`src/rtl/plot_pkg.sv`:
```
// rtl/plot_pkg.sv - shared state type and screen constants for the sprite plot arbiter
package plot_pkg;

    typedef enum logic [1:0] {
        ST_IDLE  = 2'd0,
        ST_LATCH = 2'd1,
        ST_DRAW  = 2'd2,
        ST_DONE  = 2'd3
    } plot_state_e;

    localparam int unsigned SCREEN_W     = 160;
    localparam int unsigned SCREEN_H     = 120;
    localparam logic [2:0]  COLOUR_BLACK = 3'b000;

endpackage

```
`src/rtl/rr_select.sv`:
```
// rtl/rr_select.sv - combinational round-robin pick starting one past the last owner
module rr_select #(
    parameter int NUM_REQ = 4,
    parameter int IDX_W   = 2
) (
    input  logic [NUM_REQ-1:0] req,
    input  logic [IDX_W-1:0]   last_owner,
    output logic [NUM_REQ-1:0] winner,
    output logic               valid
);

    logic [IDX_W-1:0] sel;

    always_comb begin
        winner = '0;
        valid  = 1'b0;
        sel    = '0;
        // Scan from last_owner+1 around the ring; the first set bit wins.
        for (int k = 1; k <= NUM_REQ; k++) begin
            sel = IDX_W'((int'(last_owner) + k) % NUM_REQ);
            if (!valid && req[sel]) begin
                winner[sel] = 1'b1;
                valid       = 1'b1;
            end
        end
    end

endmodule

```
`src/rtl/vga_plot_arbiter.sv`:
```
// rtl/vga_plot_arbiter.sv - arbitrates sprite requesters onto a single VGA adapter plot port
module vga_plot_arbiter
    import plot_pkg::*;
#(
    parameter int NUM_REQ    = 4,
    parameter int SPRITE_DIM = 8
) (
    input  logic                   clk,
    input  logic                   reset,
    input  logic [NUM_REQ-1:0]     req,
    input  logic [NUM_REQ-1:0]     req_erase,
    input  logic [8*NUM_REQ-1:0]   req_x,
    input  logic [7*NUM_REQ-1:0]   req_y,
    input  logic [3*NUM_REQ-1:0]   req_colour,
    output logic [NUM_REQ-1:0]     grant,
    output logic [NUM_REQ-1:0]     done,
    output logic [7:0]             x_out,
    output logic [6:0]             y_out,
    output logic [2:0]             colour_out,
    output logic                   writeEn,
    output logic                   busy
);

    localparam int IDX_W = (NUM_REQ > 1) ? $clog2(NUM_REQ) : 1;
    localparam int CNT_W = (SPRITE_DIM > 1) ? $clog2(SPRITE_DIM) : 1;
    localparam logic [CNT_W-1:0] CNT_LAST = CNT_W'(SPRITE_DIM - 1);
    localparam logic [IDX_W-1:0] IDX_LAST = IDX_W'(NUM_REQ - 1);

    plot_state_e        state_q, state_d;
    logic [NUM_REQ-1:0] grant_q, grant_d;
    logic [IDX_W-1:0]   owner_q, owner_d;
    logic [IDX_W-1:0]   last_owner_q, last_owner_d;
    logic [7:0]         base_x_q, base_x_d;
    logic [6:0]         base_y_q, base_y_d;
    logic [2:0]         colour_q, colour_d;
    logic [CNT_W-1:0]   cx_q, cx_d;
    logic [CNT_W-1:0]   cy_q, cy_d;

    logic [NUM_REQ-1:0] rr_winner;
    logic               rr_valid;
    logic [IDX_W-1:0]   win_idx;
    logic [7:0]         own_x;
    logic [6:0]         own_y;
    logic [2:0]         own_colour;
    logic               own_erase;
    logic [8:0]         sum_x;
    logic [7:0]         sum_y;
    logic               clip;

    rr_select #(
        .NUM_REQ (NUM_REQ),
        .IDX_W   (IDX_W)
    ) u_rr_select (
        .req        (req),
        .last_owner (last_owner_q),
        .winner     (rr_winner),
        .valid      (rr_valid)
    );

    always_comb begin
        win_idx = '0;
        for (int i = 0; i < NUM_REQ; i++) begin
            if (rr_winner[i]) begin
                win_idx = IDX_W'(i);
            end
        end
    end

    // Owner's input slices, selected by the registered owner index.
    always_comb begin
        own_x      = '0;
        own_y      = '0;
        own_colour = '0;
        own_erase  = 1'b0;
        for (int i = 0; i < NUM_REQ; i++) begin
            if (owner_q == IDX_W'(i)) begin
                own_x      = req_x[8*i +: 8];
                own_y      = req_y[7*i +: 7];
                own_colour = req_colour[3*i +: 3];
                own_erase  = req_erase[i];
            end
        end
    end

    // One bit wider than the screen coordinate so off-screen pixels are detectable.
    assign sum_x = 9'(base_x_q) + 9'(cx_q);
    assign sum_y = 8'(base_y_q) + 8'(cy_q);
    assign clip  = (sum_x >= 9'(SCREEN_W)) || (sum_y >= 8'(SCREEN_H));

    always_comb begin
        state_d      = state_q;
        grant_d      = grant_q;
        owner_d      = owner_q;
        last_owner_d = last_owner_q;
        base_x_d     = base_x_q;
        base_y_d     = base_y_q;
        colour_d     = colour_q;
        cx_d         = cx_q;
        cy_d         = cy_q;
        done         = '0;
        writeEn      = 1'b0;
        x_out        = '0;
        y_out        = '0;
        colour_out   = '0;

        case (state_q)
            ST_IDLE: begin
                if (rr_valid) begin
                    grant_d = rr_winner;
                    owner_d = win_idx;
                    state_d = ST_LATCH;
                end
            end
            ST_LATCH: begin
                base_x_d = own_x;
                base_y_d = own_y;
                colour_d = own_erase ? COLOUR_BLACK : own_colour;
                cx_d     = '0;
                cy_d     = '0;
                state_d  = ST_DRAW;
            end
            ST_DRAW: begin
                x_out      = sum_x[7:0];
                y_out      = sum_y[6:0];
                colour_out = colour_q;
                writeEn    = !clip;
                cx_d       = cx_q + CNT_W'(1);
                if (cx_q == CNT_LAST) begin
                    cx_d = '0;
                    cy_d = cy_q + CNT_W'(1);
                    if (cy_q == CNT_LAST) begin
                        cy_d    = '0;
                        state_d = ST_DONE;
                    end
                end
            end
            ST_DONE: begin
                done         = grant_q;
                last_owner_d = owner_q;
                grant_d      = '0;
                state_d      = ST_IDLE;
            end
            default: begin
                state_d = ST_IDLE;
            end
        endcase
    end

    always_ff @(posedge clk or posedge reset) begin
        if (reset) begin
            state_q      <= ST_IDLE;
            grant_q      <= '0;
            owner_q      <= '0;
            last_owner_q <= IDX_LAST;
            base_x_q     <= '0;
            base_y_q     <= '0;
            colour_q     <= '0;
            cx_q         <= '0;
            cy_q         <= '0;
        end else begin
            state_q      <= state_d;
            grant_q      <= grant_d;
            owner_q      <= owner_d;
            last_owner_q <= last_owner_d;
            base_x_q     <= base_x_d;
            base_y_q     <= base_y_d;
            colour_q     <= colour_d;
            cx_q         <= cx_d;
            cy_q         <= cy_d;
        end
    end

    assign grant = grant_q;
    assign busy  = (state_q != ST_IDLE);

endmodule

```
`config.mk`:
```
export PLATFORM = asap7
export DESIGN_NAME = vga_plot_arbiter
export DESIGN_NICKNAME = d
export VERILOG_FILES = /design/src/rtl/plot_pkg.sv /design/src/rtl/rr_select.sv /design/src/rtl/vga_plot_arbiter.sv
export SDC_FILE = /design/constraint.sdc
export NUM_CORES = 1
export LEC_CHECK = 0
export BUFFER_PORTS_ARGS = -buffer_cell BUFx2_ASAP7_75t_R
export CAP_MARGIN = 10
export CORE_MARGIN = 0.75
export CORE_UTILIZATION = 47
export CORNER = TC
export CTS_CLUSTER_DIAMETER = 25
export CTS_CLUSTER_SIZE = 10
export DETAILED_ROUTE_END_ITERATION = 16
export GPL_ROUTABILITY_DRIVEN = 0
export PLACE_DENSITY = 0.89
export SLEW_MARGIN = 20
export SYNTH_ARGS = -nofsm -noshare
export SYNTH_HDL_FRONTEND = slang
export SYNTH_SLANG_ARGS = --single-unit
export TNS_END_PERCENT = 30
```
`constraint.sdc`:
```
# times in ps, capacitances in fF
create_clock -name clk -period 370 [get_ports clk]
set_clock_uncertainty 15 [all_clocks]
set_input_delay 74 -clock clk [delete_from_list [all_inputs] [get_ports clk]]
set_output_delay 74 -clock clk [all_outputs]
set_load 1 [all_outputs]
```
`asap7_excerpts/config.mk`:
```
# From asap7/config.mk (excerpt)
# A value set with ?= is a default, which the design's own settings replace.
export DONT_USE_CELLS          = *x1p*_ASAP7* *xp*_ASAP7*
export DONT_USE_CELLS          += SDF* ICG*
export IO_PLACER_H             ?= M4
export IO_PLACER_V             ?= M5
export PLACE_DENSITY ?= 0.60
export MIN_ROUTING_LAYER       ?= M2
export MIN_CLK_ROUTING_LAYER   ?= M4
export MAX_ROUTING_LAYER       ?= M7
```
`asap7_excerpts/tech.lef`:
```
# From asap7/lef/asap7_tech_1x_201209.lef (excerpt)
LAYER M2
  TYPE ROUTING ;
  DIRECTION HORIZONTAL ;
  WIDTH 0.018 ;
  PITCH 0.045 0.036 ;
END M2
LAYER M3
  TYPE ROUTING ;
  DIRECTION VERTICAL ;
  PITCH 0.036 ;
  WIDTH 0.018 ;
END M3
LAYER M4
  TYPE ROUTING ;
  DIRECTION HORIZONTAL ;
  PITCH 0.048 ;
  WIDTH 0.024 ;
END M4
LAYER M5
  TYPE ROUTING ;
  DIRECTION VERTICAL ;
  PITCH 0.048 ;
  WIDTH 0.024 ;
END M5
LAYER M6
  TYPE ROUTING ;
  DIRECTION HORIZONTAL ;
  PITCH 0.064 ;
  WIDTH 0.032 ;
END M6
LAYER M7
  TYPE ROUTING ;
  DIRECTION VERTICAL ;
  PITCH 0.064 ;
  WIDTH 0.032 ;
  TYPE ROUTING ;
  DIRECTION VERTICAL ;
END M7
# From asap7/lef/asap7sc7p5t_28_R_1x_220121a.lef (excerpt)
SITE asap7sc7p5t
  CLASS CORE ;
  SIZE 0.054 BY 0.270 ;
END asap7sc7p5t
```
`asap7_excerpts/setRC.tcl`:
```
# From asap7/setRC.tcl (excerpt)
# Resistance in kohm and capacitance in fF, per um of wire. Final timing uses extracted values instead.
set_layer_rc -layer M2 -resistance 4.62311E-02 -capacitance 1.84542E-01
set_layer_rc -layer M3 -resistance 3.63251E-02 -capacitance 1.53955E-01
set_layer_rc -layer M4 -resistance 2.03083E-02 -capacitance 1.89434E-01
set_layer_rc -layer M5 -resistance 1.93005E-02 -capacitance 1.71593E-01
set_layer_rc -layer M6 -resistance 1.18619E-02 -capacitance 1.76146E-01
set_layer_rc -layer M7 -resistance 1.25311E-02 -capacitance 1.47030E-01
set_wire_rc -signal -resistance 3.23151E-02 -capacitance 1.73323E-01
set_wire_rc -clock -resistance 5.13971E-02 -capacitance 1.44549E-01
```
`asap7_excerpts/cells.lib`:
```
/* Parts of the Liberty data used for synthesis and timing (excerpt, values as in the source).
   Cells: for some kinds of gate, the type with the most instances after synthesis of run 1. It also
   covers part of the worst setup path after layout of run 1. Some of that path's arcs have their
   delay table, in full. Where several tables fit an arc's edges, the slowest sets its delay; tables
   that set no delay on this path are left out. All files have the units and conditions of the
   first. Other cells, attributes and tables are omitted. */
/* asap7/lib/NLDM/asap7sc7p5t_AO_RVT_TT_nldm_211120.lib.gz */
library (asap7sc7p5t_AO_RVT_TT_nldm_211120) {
  delay_model : table_lookup;
  capacitive_load_unit (1,ff);
  leakage_power_unit : "1pW";
  time_unit : "1ps";
  voltage_unit : "1V";
  nom_temperature : 25;
  nom_voltage : 0.7;
  operating_conditions (PVT_0P7V_25C) {
    process : 1;
    temperature : 25;
    voltage : 0.7;
  }
  cell (AO21x1_ASAP7_75t_R) {
    area : 0.08748;
    leakage_power () {
      value : 121.333;
    }
    pin (Y) {
      direction : output;
      function : "(A1 * A2) + (B)";
    }
    pin (A1) {
      direction : input;
      capacitance : 0.556025;
    }
    pin (A2) {
      direction : input;
      capacitance : 0.57002;
    }
    pin (B) {
      direction : input;
      capacitance : 0.570737;
    }
  }
}
/* asap7/lib/NLDM/asap7sc7p5t_INVBUF_RVT_TT_nldm_220122.lib.gz */
library (asap7sc7p5t_INVBUF_RVT_TT_nldm_211120) {
  lu_table_template (delay_template_7x7_x1) {
    variable_1 : input_net_transition;
    variable_2 : total_output_net_capacitance;
  }
  cell (BUFx3_ASAP7_75t_R) {
    area : 0.08748;
    pin (Y) {
      direction : output;
      function : "A";
      timing () {
        related_pin : "A";
        timing_sense : positive_unate;
        timing_type : combinational;
        cell_rise (delay_template_7x7_x1) {
          index_1 ("5, 10, 20, 40, 80, 160, 320");
          index_2 ("1.44, 2.88, 5.76, 11.52, 23.04, 46.08, 92.16");
          values ( \
            "15.3359, 17.743, 21.9643, 29.8402, 45.2127, 75.7325, 136.685", \
            "17.108, 19.5031, 23.7218, 31.6066, 46.9681, 77.5072, 138.462", \
            "20.3993, 22.7706, 26.961, 34.7612, 50.1283, 80.6707, 141.619", \
            "25.6271, 28.069, 32.3295, 40.228, 55.5787, 85.9752, 146.954", \
            "32.6833, 35.2581, 39.5581, 47.4627, 62.842, 93.3083, 154.336", \
            "41.9449, 44.8229, 49.3642, 57.2867, 72.6131, 103.187, 164.469", \
            "53.6869, 56.99, 62.0785, 70.2437, 85.4655, 115.86, 176.886" \
          );
        }
      }
    }
    pin (A) {
      direction : input;
      capacitance : 0.62959;
    }
  }
  cell (INVx1_ASAP7_75t_R) {
    area : 0.04374;
    leakage_power () {
      value : 51.1588;
    }
    pin (Y) {
      direction : output;
      function : "!A";
    }
    pin (A) {
      direction : input;
      capacitance : 0.619928;
    }
  }
}
/* asap7/lib/NLDM/asap7sc7p5t_OA_RVT_TT_nldm_211120.lib.gz */
library (asap7sc7p5t_OA_RVT_TT_nldm_211120) {
  lu_table_template (delay_template_7x7_x1) {
    variable_1 : input_net_transition;
    variable_2 : total_output_net_capacitance;
  }
  cell (OA211x2_ASAP7_75t_R) {
    area : 0.11664;
    leakage_power () {
      value : 158.446;
    }
    pin (Y) {
      direction : output;
      function : "(A1 * B * C) + (A2 * B * C)";
      timing () {
        related_pin : "A2";
        timing_sense : positive_unate;
        timing_type : combinational;
        cell_fall (delay_template_7x7_x1) {
          index_1 ("5, 10, 20, 40, 80, 160, 320");
          index_2 ("1.44, 2.88, 5.76, 11.52, 23.04, 46.08, 92.16");
          values ( \
            "31.5578, 35.5282, 41.8861, 52.5695, 72.0952, 109.872, 184.95", \
            "32.887, 36.8456, 43.1907, 53.945, 73.4635, 111.245, 186.321", \
            "35.7935, 39.7477, 46.1009, 56.8596, 76.3913, 114.163, 189.254", \
            "42.454, 46.3592, 52.7151, 63.1819, 82.8913, 120.75, 195.743", \
            "53.2941, 57.3994, 63.9327, 74.7721, 94.315, 132.015, 206.982", \
            "68.507, 72.948, 79.8174, 90.9587, 110.754, 148.618, 223.711", \
            "90.3945, 95.163, 102.684, 114.278, 134.36, 172.45, 247.637" \
          );
        }
      }
    }
    pin (A1) {
      direction : input;
      capacitance : 0.488092;
    }
    pin (A2) {
      direction : input;
      capacitance : 0.516908;
    }
    pin (B) {
      direction : input;
      capacitance : 0.393812;
    }
    pin (C) {
      direction : input;
      capacitance : 0.404454;
    }
  }
}
/* asap7/lib/NLDM/asap7sc7p5t_SEQ_RVT_TT_nldm_220123.lib */
library (asap7sc7p5t_SEQ_RVT_TT_nldm_220123) {
  cell (DFFASRHQNx1_ASAP7_75t_R) {
    area : 0.37908;
    leakage_power () {
      value : 288.555;
    }
    pin (QN) {
      direction : output;
      function : "IQN";
    }
    pin (CLK) {
      direction : input;
      capacitance : 0.462899;
    }
    pin (D) {
      direction : input;
      capacitance : 0.561679;
    }
    pin (RESETN) {
      direction : input;
      capacitance : 0.73979;
    }
    pin (SETN) {
      direction : input;
      capacitance : 1.07945;
    }
    ff (IQN,IQNN) {
      clear : "!SETN";
      clocked_on : "CLK";
      next_state : "!D";
      preset : "!RESETN";
    }
  }
}
/* asap7/lib/NLDM/asap7sc7p5t_SIMPLE_RVT_TT_nldm_211120.lib.gz */
library (asap7sc7p5t_SIMPLE_RVT_TT_nldm_211120) {
  lu_table_template (delay_template_7x7_x1) {
    variable_1 : input_net_transition;
    variable_2 : total_output_net_capacitance;
  }
  cell (AND2x2_ASAP7_75t_R) {
    area : 0.08748;
    leakage_power () {
      value : 149.786;
    }
    pin (Y) {
      direction : output;
      function : "(A * B)";
    }
    pin (A) {
      direction : input;
      capacitance : 0.483326;
    }
    pin (B) {
      direction : input;
      capacitance : 0.526322;
    }
  }
  cell (FAx1_ASAP7_75t_R) {
    area : 0.20412;
    pin (CON) {
      direction : output;
      function : "(!A * !B) + (!A * !CI) + (!B * !CI)";
      timing () {
        related_pin : "CI";
        timing_sense : negative_unate;
        timing_type : combinational;
        when : "(A * !B)";
        cell_fall (delay_template_7x7_x1) {
          index_1 ("5, 10, 20, 40, 80, 160, 320");
          index_2 ("0.72, 1.44, 2.88, 5.76, 11.52, 23.04, 46.08");
          values ( \
            "14.1164, 18.3907, 26.7797, 43.4338, 76.6163, 142.876, 275.386", \
            "15.781, 20.0678, 28.4641, 45.1133, 78.242, 144.532, 277.067", \
            "18.8853, 23.1991, 31.6901, 48.2413, 81.5051, 147.708, 280.161", \
            "24.4416, 29.6789, 38.1638, 54.9147, 88.1026, 154.165, 286.558", \
            "31.9266, 38.7484, 50.0536, 68.5818, 101.608, 168.002, 300.428", \
            "41.321, 50.6733, 65.5858, 90.7151, 128.481, 194.464, 326.891", \
            "53.2781, 65.7191, 86.0098, 119.375, 171.071, 249.173, 382.006" \
          );
        }
      }
    }
    pin (SN) {
      direction : output;
      function : "(A * B * !CI) + (A * !B * CI) + (!A * B * CI) + (!A * !B * !CI)";
    }
    pin (A) {
      direction : input;
      capacitance : 1.82696;
    }
    pin (B) {
      direction : input;
      capacitance : 1.99671;
    }
    pin (CI) {
      direction : input;
      capacitance : 1.49446;
    }
  }
}
```
# The excerpt's cells in the synthesized netlist of run 1
# synth_cells_by_type
cell_type	n	total_area_um2
INVx1	48	2.100
AO21x1	37	3.237
DFFASRHQNx1	34	12.889
AND2x2	34	2.974
OA211x2	29	3.383
FAx1	3	0.612
BUFx3	1	0.087
types not in the excerpt (26)	167	16.840
all cells	353	42.122

# Worst setup path after layout of run 1, arc by arc
# Loads are pin plus wire capacitance. Wire resistance can move a delay away from a plain table lookup.
# layout_launch
path_kind	reg-to-output
launch_clk_at_ps	50.0
# layout_path_arcs
cell_type	arc	edge_in_out	wire_delay_in_ps	in_slew_ps	output_load_fF	cell_delay_ps	t_out_ps
DFFASRHQNx1	CLK -> QN	rise -> fall	0.0	27.8	1.85	68.0	117.9
NOR2x1	B -> Y	fall -> rise	0.1	31.3	1.52	18.8	136.9
FAx1	CI -> CON	rise -> fall	0.1	23.0	2.59	30.9	167.9
FAx1	CI -> CON	fall -> rise	0.1	46.4	0.98	33.3	201.3
XNOR2x2	B -> Y	rise -> fall	0.1	46.0	1.44	43.0	244.3
OA211x2	A2 -> Y	fall -> fall	0.1	12.3	1.24	33.0	277.3
AOI211x1	C -> Y	fall -> rise	0.2	14.6	0.51	13.5	291.0
OA211x2	B -> Y	rise -> rise	0.0	17.5	0.67	27.7	318.8
BUFx3	A -> Y	rise -> rise	0.0	11.8	1.10	17.1	335.9
# layout_capture
t_arrival_ps	336.0
required_ps	281.0
setup_slack_ps	-55.0

==> implementation parameters, run 1 <==
Parameter                              Value

Synthesis
  Leading cell type by number of instances after synthesis ... INVx1_ASAP7_75t_R
  Yosys top cell by area ... DFFASRHQNx1_ASAP7_75t_R
  Async set-or-reset flop fraction in the synthesized netlist ... 100%
  Most area-consuming cells after synthesis ... DFFASRHQNx1_ASAP7_75t_R (31%), OA211x2_ASAP7_75t_R (8.0%), AO21x1_ASAP7_75t_R (7.7%)
  Count of yosys warnings during synthesis ... 1
  Most common library cells after synthesis ... INVx1_ASAP7_75t_R (48), AO21x1_ASAP7_75t_R (37), AND2x2_ASAP7_75t_R (34), DFFASRHQNx1_ASAP7_75t_R (34), OA211x2_ASAP7_75t_R (29)
  Combined area of all synthesized cells ... roughly 42 sq um
  Share of the synthesized area in the top cell type ... 30.6%
  Prevailing post-synth register cell ... DFFASRHQNx1_ASAP7_75t_R
  Netlist cell types ... 33
  Sequential element share of the synthesized area ... a little under a third
  Number of flip-flops and latches in the synthesized netlist ... 34
  Post-Syn Area per Cell ... 0.119 sq um
  Number of standard cells after synthesis ... 353

Floorplanning
  Die height ... 11.0 um
  Core area ... 86.8 sq um
  Die area ... ~120 sq um
  Row Count ... 34
  I/O pin count ... 110
  Die extent in x ... 11.0 um
  Initial core utilization ... 48.6%

Global routing
  Maximum number of pins on one net before global-route repair ... 55
  Overall overflow remaining after global route ... 0
  Wire length of the first global-routing pass ... 1520 um
  Tot GR Track Use ... 9.51%
  Number of global-route vias before repair ... 3523

Timing
  Least setup slack across all paths after layout ... -55.0 ps
  Maximum clock rate ... about 2400 MHz
  Final critical-path required period ... 425 ps
  Max Slew Vio Count ... 0
  Final period utilization ... 115%
  Final hold viol count ... 0
  Endpoints failing setup ... 12
  Worst hold margin ... approximately 19 ps
  Unrepaired setup endpoints after global routing ... true
  Worst slew margin relative to its limit ... 48.3%
  Measured slew at the worst slew-check pin ... 165 ps

Worst setup path
  Slowest stage cell on the critical path ... DFFASRHQNx1_ASAP7_75t_R
  Cell count of the worst reg-to-reg path ... 4
  Critical path arrival ... roughly 340 ps
  Ordered cell list for the critical path ... NOR2x1, FAx1, FAx1, XNOR2x2, OA211x2, AOI211x1, OA211x2, BUFx3
  Required time at the endpoint of the critical path ... 281 ps
  Endpoint of the most critical register-to-register path ... colour_q[2]
  Stage delay of the slowest cell on the critical path ... ~68 ps
  Setup CP Type ... flop to output port
  FF-to-FF Start ... state_q[0]
  FF-to-FF setup slack ... 38 ps
  Category of the worst setup path capture point ... output port
  Max FO, Critical Path ... 2
  Worst setup SP type ... flop

Clock network
  Clock transition time at the flip-flop clock pins of the worst setup and hold paths ... 29 ps
  Hold-fix buffers, CTS ... 0
  Worst-Skew Late Latency ... about 50 ps
  Maximum root-to-sink buffer count ... 2
  Inserted Clock Buffers ... 5
  # H-tree levels ... 2
  Clock sink count ... 34
  TritonCTS clock tree ... done
  Clock root buffer master ... BUFx2_ASAP7_75t_R

Run
  Max_cap viols ... 0

Route
  Via count ... 3700
  M3 routed WL ... around 440 um
  Max Used Layer ... M5
  Number of design-rule violations left by the first detailed-router iteration ... 60
  DRC violations left ... 0
  Wire length on M4 ... 126 um
  M2 Routed Length ... 316 um
  Number of antenna-violating nets in the routed design ... 0
  Post-detailed-route via-to-cell ratio ... 6.45
  Total wire length ... 926 um
  First drt pass iteration count ... 4
  Wire length per cell after detailed routing ... 1.61 um

Place
  Number of buffer cells added on primary ports ... 109
  DP Area ... 53.8 sq um
  HPWL Detailed ... 778 um

Cells and area
  P&R area growth vs syn ... 30.5%
  Antenna Cells ... 0
  Total of fill cells in the finished design ... ~430
  Storage cell area ... 12.9 sq um
  Multi-input gate area ... around 25 sq um
  Fin nets ... between 500 and 600
  Final design area excluding fillers ... 55.0 sq um
  Share of the core filled with cells ... between 60% and 70%
  Ratio of cells with drive above 1 in the final layout ... 49.8%

Run status
  Run status ... finished with violations
  Failing checks ... setup timing

Power
  Power density over the cells ... 5060 nW/um^2
  P_leak ... 44.3 nW
  Worst vdd rail ir drop ... about 2 mV

Min path
  Type of the tightest min-delay check ... primary input to async pin
==> worst max-delay path by stage <==
stage	slack [ps]	cells past startpoint	to	start
2_1_floorplan	4	7	writeEn	cy_q[1]
3_3_place_gp	-0.8	8	writeEn	cy_q[1]
3_5_place_dp	-3	8	writeEn	cy_q[1]
4_1_cts	-59	8	writeEn	base_y_q[0]
5_1_grt	-71	8	writeEn	base_y_q[0]
6_report	-55	8	writeEn	base_y_q[0]
==> layout make-up <==
class	count	share of cell area [%]
clock buffers	6	0.981
inverters	49	3.95
multi-input cells	247	46.1
flip-flops and latches	34	23.4
well taps	68	3.61
tie cells	34	2.70
repair buffers	136	19.2
==> kinds of logic (layout without fill, tap and decap cells) <==
kind of cell,count (synthesis),after routing,synth area share (%)
xor+xnor,12,12,4.57
simple gates,124,124,26.2
buf+inv,71,191,9.14
flops,34,34,30.6
compound gates,106,106,27.3
other cells,1,34,0.104
fa+ha+maj,5,5,2.08
==> layout by cell type, fill, tap and decap left out, types with 2 or more instances in the layout <==
cell	Yosys	layout
BUFx2_ASAP7_75t_R	20	108
INVx1_ASAP7_75t_R	48	47
AO21x1_ASAP7_75t_R	37	37
AND2x2_ASAP7_75t_R	34	34
DFFASRHQNx1_ASAP7_75t_R	34	34
TIEHIx1_ASAP7_75t_R	1	34
BUFx3_ASAP7_75t_R	1	31
OA211x2_ASAP7_75t_R	29	29
NAND2x1_ASAP7_75t_R	28	28
NOR2x1_ASAP7_75t_R	16	16
OR3x1_ASAP7_75t_R	15	15
OAI21x1_ASAP7_75t_R	13	13
OR2x2_ASAP7_75t_R	13	13
OA21x2_ASAP7_75t_R	11	11
AND3x1_ASAP7_75t_R	10	10
XNOR2x2_ASAP7_75t_R	9	9
AO32x1_ASAP7_75t_R	5	5
OR4x1_ASAP7_75t_R	4	4
AO222x2_ASAP7_75t_R	3	3
AOI21x1_ASAP7_75t_R	3	3
XOR2x2_ASAP7_75t_R	3	3
FAx1_ASAP7_75t_R	3	3
INVx2_ASAP7_75t_R	1	2
OR5x1_ASAP7_75t_R	2	2
MAJx2_ASAP7_75t_R	2	2
==> state kept, by name, summed over array words and instances, names as in the netlist <==
| signal | count |
|---|---|
| base_y_q | 7 |
| cx_q | 3 |
| grant | 4 |
| cy_q | 3 |
| base_x_q | 8 |
| state_q | 2 |
| colour_q | 3 |
| last_owner_q | 2 |
| owner_q | 2 |
==> stage by stage <==
step / worst slack (ps) / power, mW / setup TNS, ps / std cells
after detailed placement: -2.51 / 0.222 / -2.51 / 563
after floorplan: 3.66 / 0.184 / 0 / 386
final: -55.0 / 0.278 / -381 / 574
after CTS: -58.5 / 0.279 / -408 / 574
after global placement: -0.807 / 0.220 / -0.807 / 563
after global routing: -70.9 / 0.288 / -530 / 574
==> critical path, delay by kind of cell (launching register included) <==
family / cells / cell delay [ps]
AO/OA/AOI/OAI: 3 / 74
adder cells (fa/ha/maj): 2 / 64
XOR/XNOR: 1 / 43
AND/OR/NAND/NOR: 1 / 19
buffers and inverters: 1 / 17
flip-flops: 1 / 68
==> what timing repair did <==
item                                    4_1_cts  5_1_grt
setup buffers                                 5        0
pin swaps                                     8        1
gates resized for setup                       8        0
endpoints found under the setup margin       12       12
==> routing by layer <==
layer	vias up	GRT usage [%]
M7	-	0
M4	52	4.36
M3	287	18.5
M2	1904	20.1
M1	1457	-
M5	0	3.53
M6	0	0
==> power breakdown <==
group          total [mW]  leakage [nW]  internal [mW]  switching (mW)
combinational       0.123          37.9         0.0728          0.0497
clock              0.0556         0.580         0.0228          0.0327
sequential         0.0999          5.83         0.0919         0.00805
total               0.278          44.3          0.188          0.0905
(Power assumes the default switching activity.)
==> run 2: changes to the inputs <==
CELL_PAD_IN_SITES_DETAIL_PLACEMENT = 0   (was not set)
CELL_PAD_IN_SITES_GLOBAL_PLACEMENT = 2   (was not set)
CORE_UTILIZATION = 28   (was 47)
SKIP_LAST_GASP = 1   (was not set)
==> run 2 against run 1 <==
  * The run still ends with setup timing unresolved
  * Hold slack better by 8.3 ps
  * Via count is 0.89% lower
  * Sequential power barely moved
  * Critical path depth is the same
  * Die area rose by 58%
  * First-iteration DRC count is 5.0% higher
  * Power increased by 3.3%
  * Register-to-register slack better by 23 ps
  * Setup slack lost 12 ps
  * Critical path type unchanged
  * Highest routed layer unchanged
==> implementation parameters, run 2 (same netlist as run 1, synthesis figures left out) <==
Parameter                              Value

Run status
  Run status ... finished with violations
  Failing checks ... setup timing

Floorplanning
  I/O pin count ... 110 (unchanged)
  Die extent in x ... 13.8 um (+26%)
  Row Count ... 45 (+32%)
  Die area ... 189 sq um (+58%)
  Core area ... 149 sq um (+72%)
  Die height ... 13.8 um (+26%)
  Initial core utilization ... 28.3% (-20 points)

Cells and area
  Largest register by flop count ... base_x_q
  P&R area growth vs syn ... 31.8%
  Multi-input gate area ... 25.3 sq um (unchanged)
  Most common library cell in the layout ignoring fill and taps ... BUFx2_ASAP7_75t_R
  Final design area excluding fillers ... 55.5 sq um (+0.95%)
  Total of fill cells in the finished design ... 773 (+79%)
  Antenna Cells ... 0 (unchanged)
  Flip-flop count of the largest register after layout ... 8 (unchanged)
  Storage cell area ... 12.9 sq um (unchanged)
  Ratio of cells with drive above 1 in the final layout ... 49.6% (-0.20 points)
  Most frequent cells in the layout ... BUFx2_ASAP7_75t_R (109), INVx1_ASAP7_75t_R (47), AO21x1_ASAP7_75t_R (37)
  Fin nets ... 590 (-0.34%)

Clock network
  # H-tree levels ... 2 (unchanged)
  Worst-Skew Late Latency ... 54 ps (+3 ps)
  Inserted Clock Buffers ... 5 (unchanged)
  Maximum root-to-sink buffer count ... 2 (unchanged)
  Hold-fix buffers, CTS ... 0 (unchanged)
  Clock transition time at the flip-flop clock pins of the worst setup and hold paths ... 20 ps (-9 ps)
  TritonCTS clock tree ... done
  Clock sink count ... 34 (unchanged)
  Clock root buffer master ... BUFx4_ASAP7_75t_R

Timing
  Endpoints failing setup ... 12 (unchanged)
  Least setup slack across all paths after layout ... -66.9 ps (-11.9 ps)
  Maximum clock rate ... 2290 MHz (-2.7%)
  Worst hold margin ... 27.2 ps (+8.35 ps)
  Measured slew at the worst slew-check pin ... 159 ps (-6.28 ps)
  Unrepaired setup endpoints after global routing ... true
  Final hold viol count ... 0 (unchanged)
  Final period utilization ... 118% (+3.2 points)
  Worst slew margin relative to its limit ... 50.2% (+2.0 points)
  Final critical-path required period ... 437 ps (+11.9 ps)
  Max Slew Vio Count ... 0 (unchanged)

Route
  Total wire length ... 990 um (+6.9%)
  DRC violations left ... 0 (unchanged)
  Post-detailed-route via-to-cell ratio ... 6.17 (-4.2%)
  Number of antenna-violating nets in the routed design ... 0 (unchanged)
  Via count ... 3667 (-0.89%)
  Wire length per cell after detailed routing ... 1.67 um (+3.3%)
  First drt pass iteration count ... 3 (-1)
  Number of design-rule violations left by the first detailed-router iteration ... 63 (+5.0%)

Global routing
  Maximum number of pins on one net before global-route repair ... 55 (unchanged)
  Tot GR Track Use ... 6.47% (-3.0 points)
  Wire length of the first global-routing pass ... 1620 um (+6.8%)
  Number of global-route vias before repair ... 3543 (+0.57%)
  Overall overflow remaining after global route ... 0 (unchanged)

Power
  P_leak ... 44.2 nW (-0.38%)
  Power density over the cells ... 5180 nW/um^2 (+2.3%)
  Worst vdd rail ir drop ... 1.34 mV (-33%)
  Design Power ... 0.287 mW (+3.3%)

Worst setup path
  Critical path arrival ... 348 ps (+12 ps)
  Ordered cell list for the critical path ... NOR2x1, FAx1, FAx1, XNOR2x2, OA211x2, AOI211x1, OA211x2, BUFx2
  Worst setup SP type ... flop
  Category of the worst setup path capture point ... output port
  Slowest stage cell on the critical path ... DFFASRHQNx1_ASAP7_75t_R
  FF-to-FF setup slack ... 60 ps (+23 ps)
  Setup CP Type ... flop to output port
  Required time at the endpoint of the critical path ... 281 ps (about the same)
  Stage delay of the slowest cell on the critical path ... 64 ps (-4 ps)
  Max FO, Critical Path ... 2 (unchanged)

Run
  Max_cap viols ... 0 (unchanged)

Min path
  Type of the tightest min-delay check ... primary input to async pin

Place
  Pre-CTS WS ... -9.61 ps (-7.10 ps)
  DP Area ... 54.7 sq um (+1.6%)
  Number of buffer cells added on primary ports ... 109 (unchanged)
  HPWL Detailed ... 817 um (+5.1%)
## run 2: power breakdown
part / internal [mW] / total [mW] / switching (mW)
Clock: 0.0335 / 0.0668 / 0.0333
Sequential: 0.0922 / 0.100 / 0.00784
Combinational: 0.0705 / 0.120 / 0.0499
## run 2: worst max-delay path: cells and delay by family (launching register included)
| family | cells | cell delay, ps |
|---|---|---|
| adder cells (fa/ha/maj) | 2 | 75 |
| XOR/XNOR | 1 | 37 |
| AND/OR/NAND/NOR | 1 | 20 |
| flip-flops | 1 | 64 |
| AO/OA/AOI/OAI | 3 | 77 |
| buffers and inverters | 1 | 20 |
## run 2: path summary, 6_finish.rpt
path                        startpoint           to  cells after the start
max                            cy_q[0]      writeEn                      8
min reg2reg                base_x_q[7]  base_x_q[7]                      1
max in group asynchronous        reset      cx_q[0]                      3
max reg2reg                 owner_q[1]  colour_q[2]                      6
min in group clk                req[1]     grant[1]                      3
min                              reset     grant[1]                      2
## run 2: metrics by stage
stage / cells / util, % / setup TNS [ps]
finish: 594 / 37.3 / -437
global route: 594 / 37.3 / -554
CTS: 594 / 37.3 / -444
detailed placement: 587 / 36.7 / -9.61
global placement: 587 / 36.7 / -4.81
floorplan: 386 / - / 0
## run 2: routing by layer
metal | share of wire (%) | routed length [um] | up-vias | global-route usage, %
M7 | 0 | 0 | - | 0
M6 | 0 | 0 | 0 | 0
M5 | 3.4 | 34 | 0 | 1.81
M4 | 9.2 | 91 | 54 | 2.37
M3 | 46 | 453 | 242 | 12.4
M2 | 41 | 410 | 1918 | 15.0
M1 | - | - | 1453 | -
## run 2: timing repair
action,CTS,global route
pin swaps,2,1
setup buffers,1,0
resized for setup,1,0
endpoints found under the setup margin,12,12
## run 2: cell type report
type                       instances  share of cell area (%)
sequential                        34                    23.2
tap                               90                    4.73
tie                               34                    2.68
timing repair buffer             134                    18.6
multi-input combinational        247                    45.7
inverter                          49                    3.91
clock buffer                       6                    1.23
==> run 3: changes to the inputs <==
CORE_UTILIZATION = 29   (was 28)
CTS_BUF_LIST = BUFx8_ASAP7_75t_R   (was not set)
PLACE_DENSITY = 0.91   (was 0.89)
==> run 3 against run 2 <==
  * The run still ends with setup timing unresolved
  * Count of clock-buffer cells in the layout is the same
  * Global-route usage grew 0.28 points
  * Final cell count grew 0.84%
  * Highest routed layer unchanged
==> implementation parameters, run 3 (same netlist as run 1, synthesis figures left out) <==
Parameter                              Value

Clock network
  Inserted Clock Buffers ... 5 (unchanged)
  TritonCTS clock tree ... done
  # H-tree levels ... 2 (unchanged)
  Worst-Skew Late Latency ... 47 ps (-7 ps)
  Clock sink count ... 34 (unchanged)
  Maximum root-to-sink buffer count ... 2 (unchanged)
  Clock transition time at the flip-flop clock pins of the worst setup and hold paths ... 15 ps (-6 ps)
  Hold-fix buffers, CTS ... 0 (unchanged)
  Clock root buffer master ... BUFx8_ASAP7_75t_R

Worst setup path
  Ordered cell list for the critical path ... NOR2x1, FAx1, FAx1, XNOR2x2, OA211x2, AOI211x1, OA211x2, BUFx2
  Max FO, Critical Path ... 2 (unchanged)
  CP bufs+invs ... 1 (unchanged)
  Worst setup path start ... cy_q[0]
  Endpoint of the most critical register-to-register path ... colour_q[0]
  Stage delay of the slowest cell on the critical path ... 63 ps (about the same)
  FF-to-FF setup slack ... 65 ps (+4 ps)
  Category of the worst setup path capture point ... output port
  Slowest stage cell on the critical path ... DFFASRHQNx1_ASAP7_75t_R
  Required time at the endpoint of the critical path ... 281 ps (about the same)
  FF-to-FF Start ... owner_q[1]
  Worst path top cell family by delay ... compound AO/OA/AOI/OAI gates
  Setup CP Type ... flop to output port
  Worst setup SP type ... flop
  Critical path arrival ... 337 ps (-11 ps)
  Cell count of the worst reg-to-reg path ... 6 (unchanged)

Global routing
  Overall overflow remaining after global route ... 0 (unchanged)
  Number of global-route vias before repair ... 3424 (-3.4%)
  Wire length of the first global-routing pass ... 1600 um (-1.1%)
  Maximum number of pins on one net before global-route repair ... 33 (-40%)
  Tot GR Track Use ... 6.75% (+0.28 points)

Power
  Power density over the cells ... 5650 nW/um^2 (+9.2%)
  Worst vdd rail ir drop ... 1.96 mV (+46%)
  P_leak ... 45.5 nW (+3.0%)
  Relative contribution of combinational cells to total power ... 38.5% (-3.4 points)
  Part of the total power dissipated in the clock network ... 30.2% (+6.9 points)
  Switching share of power ... 30.6% (-1.1 points)
  Internal power contribution ... 0.221 mW (+13%)
  Sequential power share ... 31.4% (-3.4 points)
  Power spent charging and discharging nets ... 0.0974 mW (+6.9%)

Timing
  Least setup slack across all paths after layout ... -56.2 ps (+10.7 ps)
  Final hold viol count ... 0 (unchanged)
  Measured slew at the worst slew-check pin ... 157 ps (-1.98 ps)
  Worst hold margin ... 32.8 ps (+5.58 ps)
  Worst slew margin relative to its limit ... 50.9% (+0.62 points)
  Maximum clock rate ... 2350 MHz (+2.5%)
  Max Slew Vio Count ... 0 (unchanged)
  Unrepaired setup endpoints after global routing ... true
  Final critical-path required period ... 426 ps (-10.7 ps)
  Final period utilization ... 115% (-2.9 points)
  Endpoints failing setup ... 11 (-1)

Place
  Pre-CTS WS ... -7.46 ps (+2.15 ps)
  HPWL Detailed ... 823 um (+0.70%)
  Number of placed instances, taps included ... 586 (-0.17%)
  DP Area ... 54.7 sq um (about the same)
  Number of buffer cells added on primary ports ... 109 (unchanged)

Route
  Via count ... 3660 (-0.19%)
  Number of design-rule violations left by the first detailed-router iteration ... 90 (+43%)
  Number of antenna-violating nets in the routed design ... 0 (unchanged)
  Post-detailed-route via-to-cell ratio ... 6.11 (-1.0%)
  First drt pass iteration count ... 3 (unchanged)
  Wire length per cell after detailed routing ... 1.66 um (-0.63%)
  DRC violations left ... 0 (unchanged)
  Total wire length ... 992 um (+0.20%)

Cells and area
  Final design area excluding fillers ... 56.4 sq um (+1.5%)
  Largest register by flop count ... base_x_q
  Multi-input gate area ... 25.3 sq um (unchanged)
  Ratio of cells with drive above 1 in the final layout ... 50.3% (+0.69 points)
  Antenna Cells ... 0 (unchanged)
  Fin nets ... 595 (+0.85%)
  Number of cells in the finished layout apart from fillers ... 599 (+0.84%)
  Most frequent cells in the layout ... BUFx2_ASAP7_75t_R (108), INVx1_ASAP7_75t_R (47), AO21x1_ASAP7_75t_R (37)
  Flip-flop count of the largest register after layout ... 8 (unchanged)
  Storage cell area ... 12.9 sq um (unchanged)
  Total of fill cells in the finished design ... 734 (-5.0%)
  Most common library cell in the layout ignoring fill and taps ... BUFx2_ASAP7_75t_R
  P&R area growth vs syn ... 33.8%

Floorplanning
  Row Count ... 44 (-2.2%)
  I/O pin count ... 110 (unchanged)
  Die height ... 13.6 um (-1.6%)
  Initial core utilization ... 29.4% (+1.2 points)
  Core area ... 143 sq um (-3.9%)
  Die extent in x ... 13.6 um (-1.6%)
  Die area ... 184 sq um (-3.1%)

Min path
  Type of the tightest min-delay check ... primary input to async pin

Run status
  Failing checks ... setup timing
  Run status ... finished with violations

Run
  Max_cap viols ... 0 (unchanged)
==> run 3: changes by cell type in the layout (fill, tap and decap cells not counted), sizes merged <==
cell,before,now
BUF,140,145
INV,49,51
==> run 3: final cells by class <==
class                      instances  share of cell area (%)
sequential                        34                    22.9
timing repair buffer             139                    19.0
clock inverter                     2                   0.259
inverter                          49                    3.86
multi-input combinational        247                    45.0
clock buffer                       6                    1.86
tap                               88                    4.55
tie                               34                    2.64
==> run 3: per-layer routing <==
layer	vias to the layer above	routed length (um)	track usage, %
M1	1464	-	-
M6	0	0	0
M4	46	100	2.57
M2	1929	414	16.5
M3	221	439	12.2
M5	0	37	1.81
M7	-	0	0
==> run 3: power groups by stage <==
stage                     clock, mW  sequential (mW)  combinational, mW
after global placement            0            0.102              0.121
final                        0.0961           0.0999              0.123
after detailed placement          0            0.102              0.121
after global routing          0.101            0.101              0.129
after CTS                    0.0970            0.100              0.124
after floorplan                   0            0.101             0.0830
==> run 3: worst max-delay path by stage <==
| stage | depth (start not counted) | slack (ps) | end |
|---|---|---|---|
| floorplan | 7 | 4 | writeEn |
| global placement | 8 | -4 | writeEn |
| detailed placement | 8 | -7 | writeEn |
| CTS | 8 | -56 | writeEn |
| global route | 8 | -67 | writeEn |
| finish | 8 | -56 | writeEn |
==> run 3: metrics by stage <==
step	util, %	power (mW)	setup TNS (ps)
6_report	39.4	0.319	-299
2_1_floorplan	-	0.184	0
3_5_place_dp	38.2	0.223	-7.46
3_3_place_gp	38.2	0.223	-4.16
4_1_cts	39.4	0.321	-302
5_1_grt	39.4	0.331	-406
==> run 3: what timing repair did <==
item | 4_1_cts | 5_1_grt
setup buffers | 5 | 0
pin swaps | 5 | 1
setup endpoints to repair | 11 | 12
resized for setup | 2 | 0
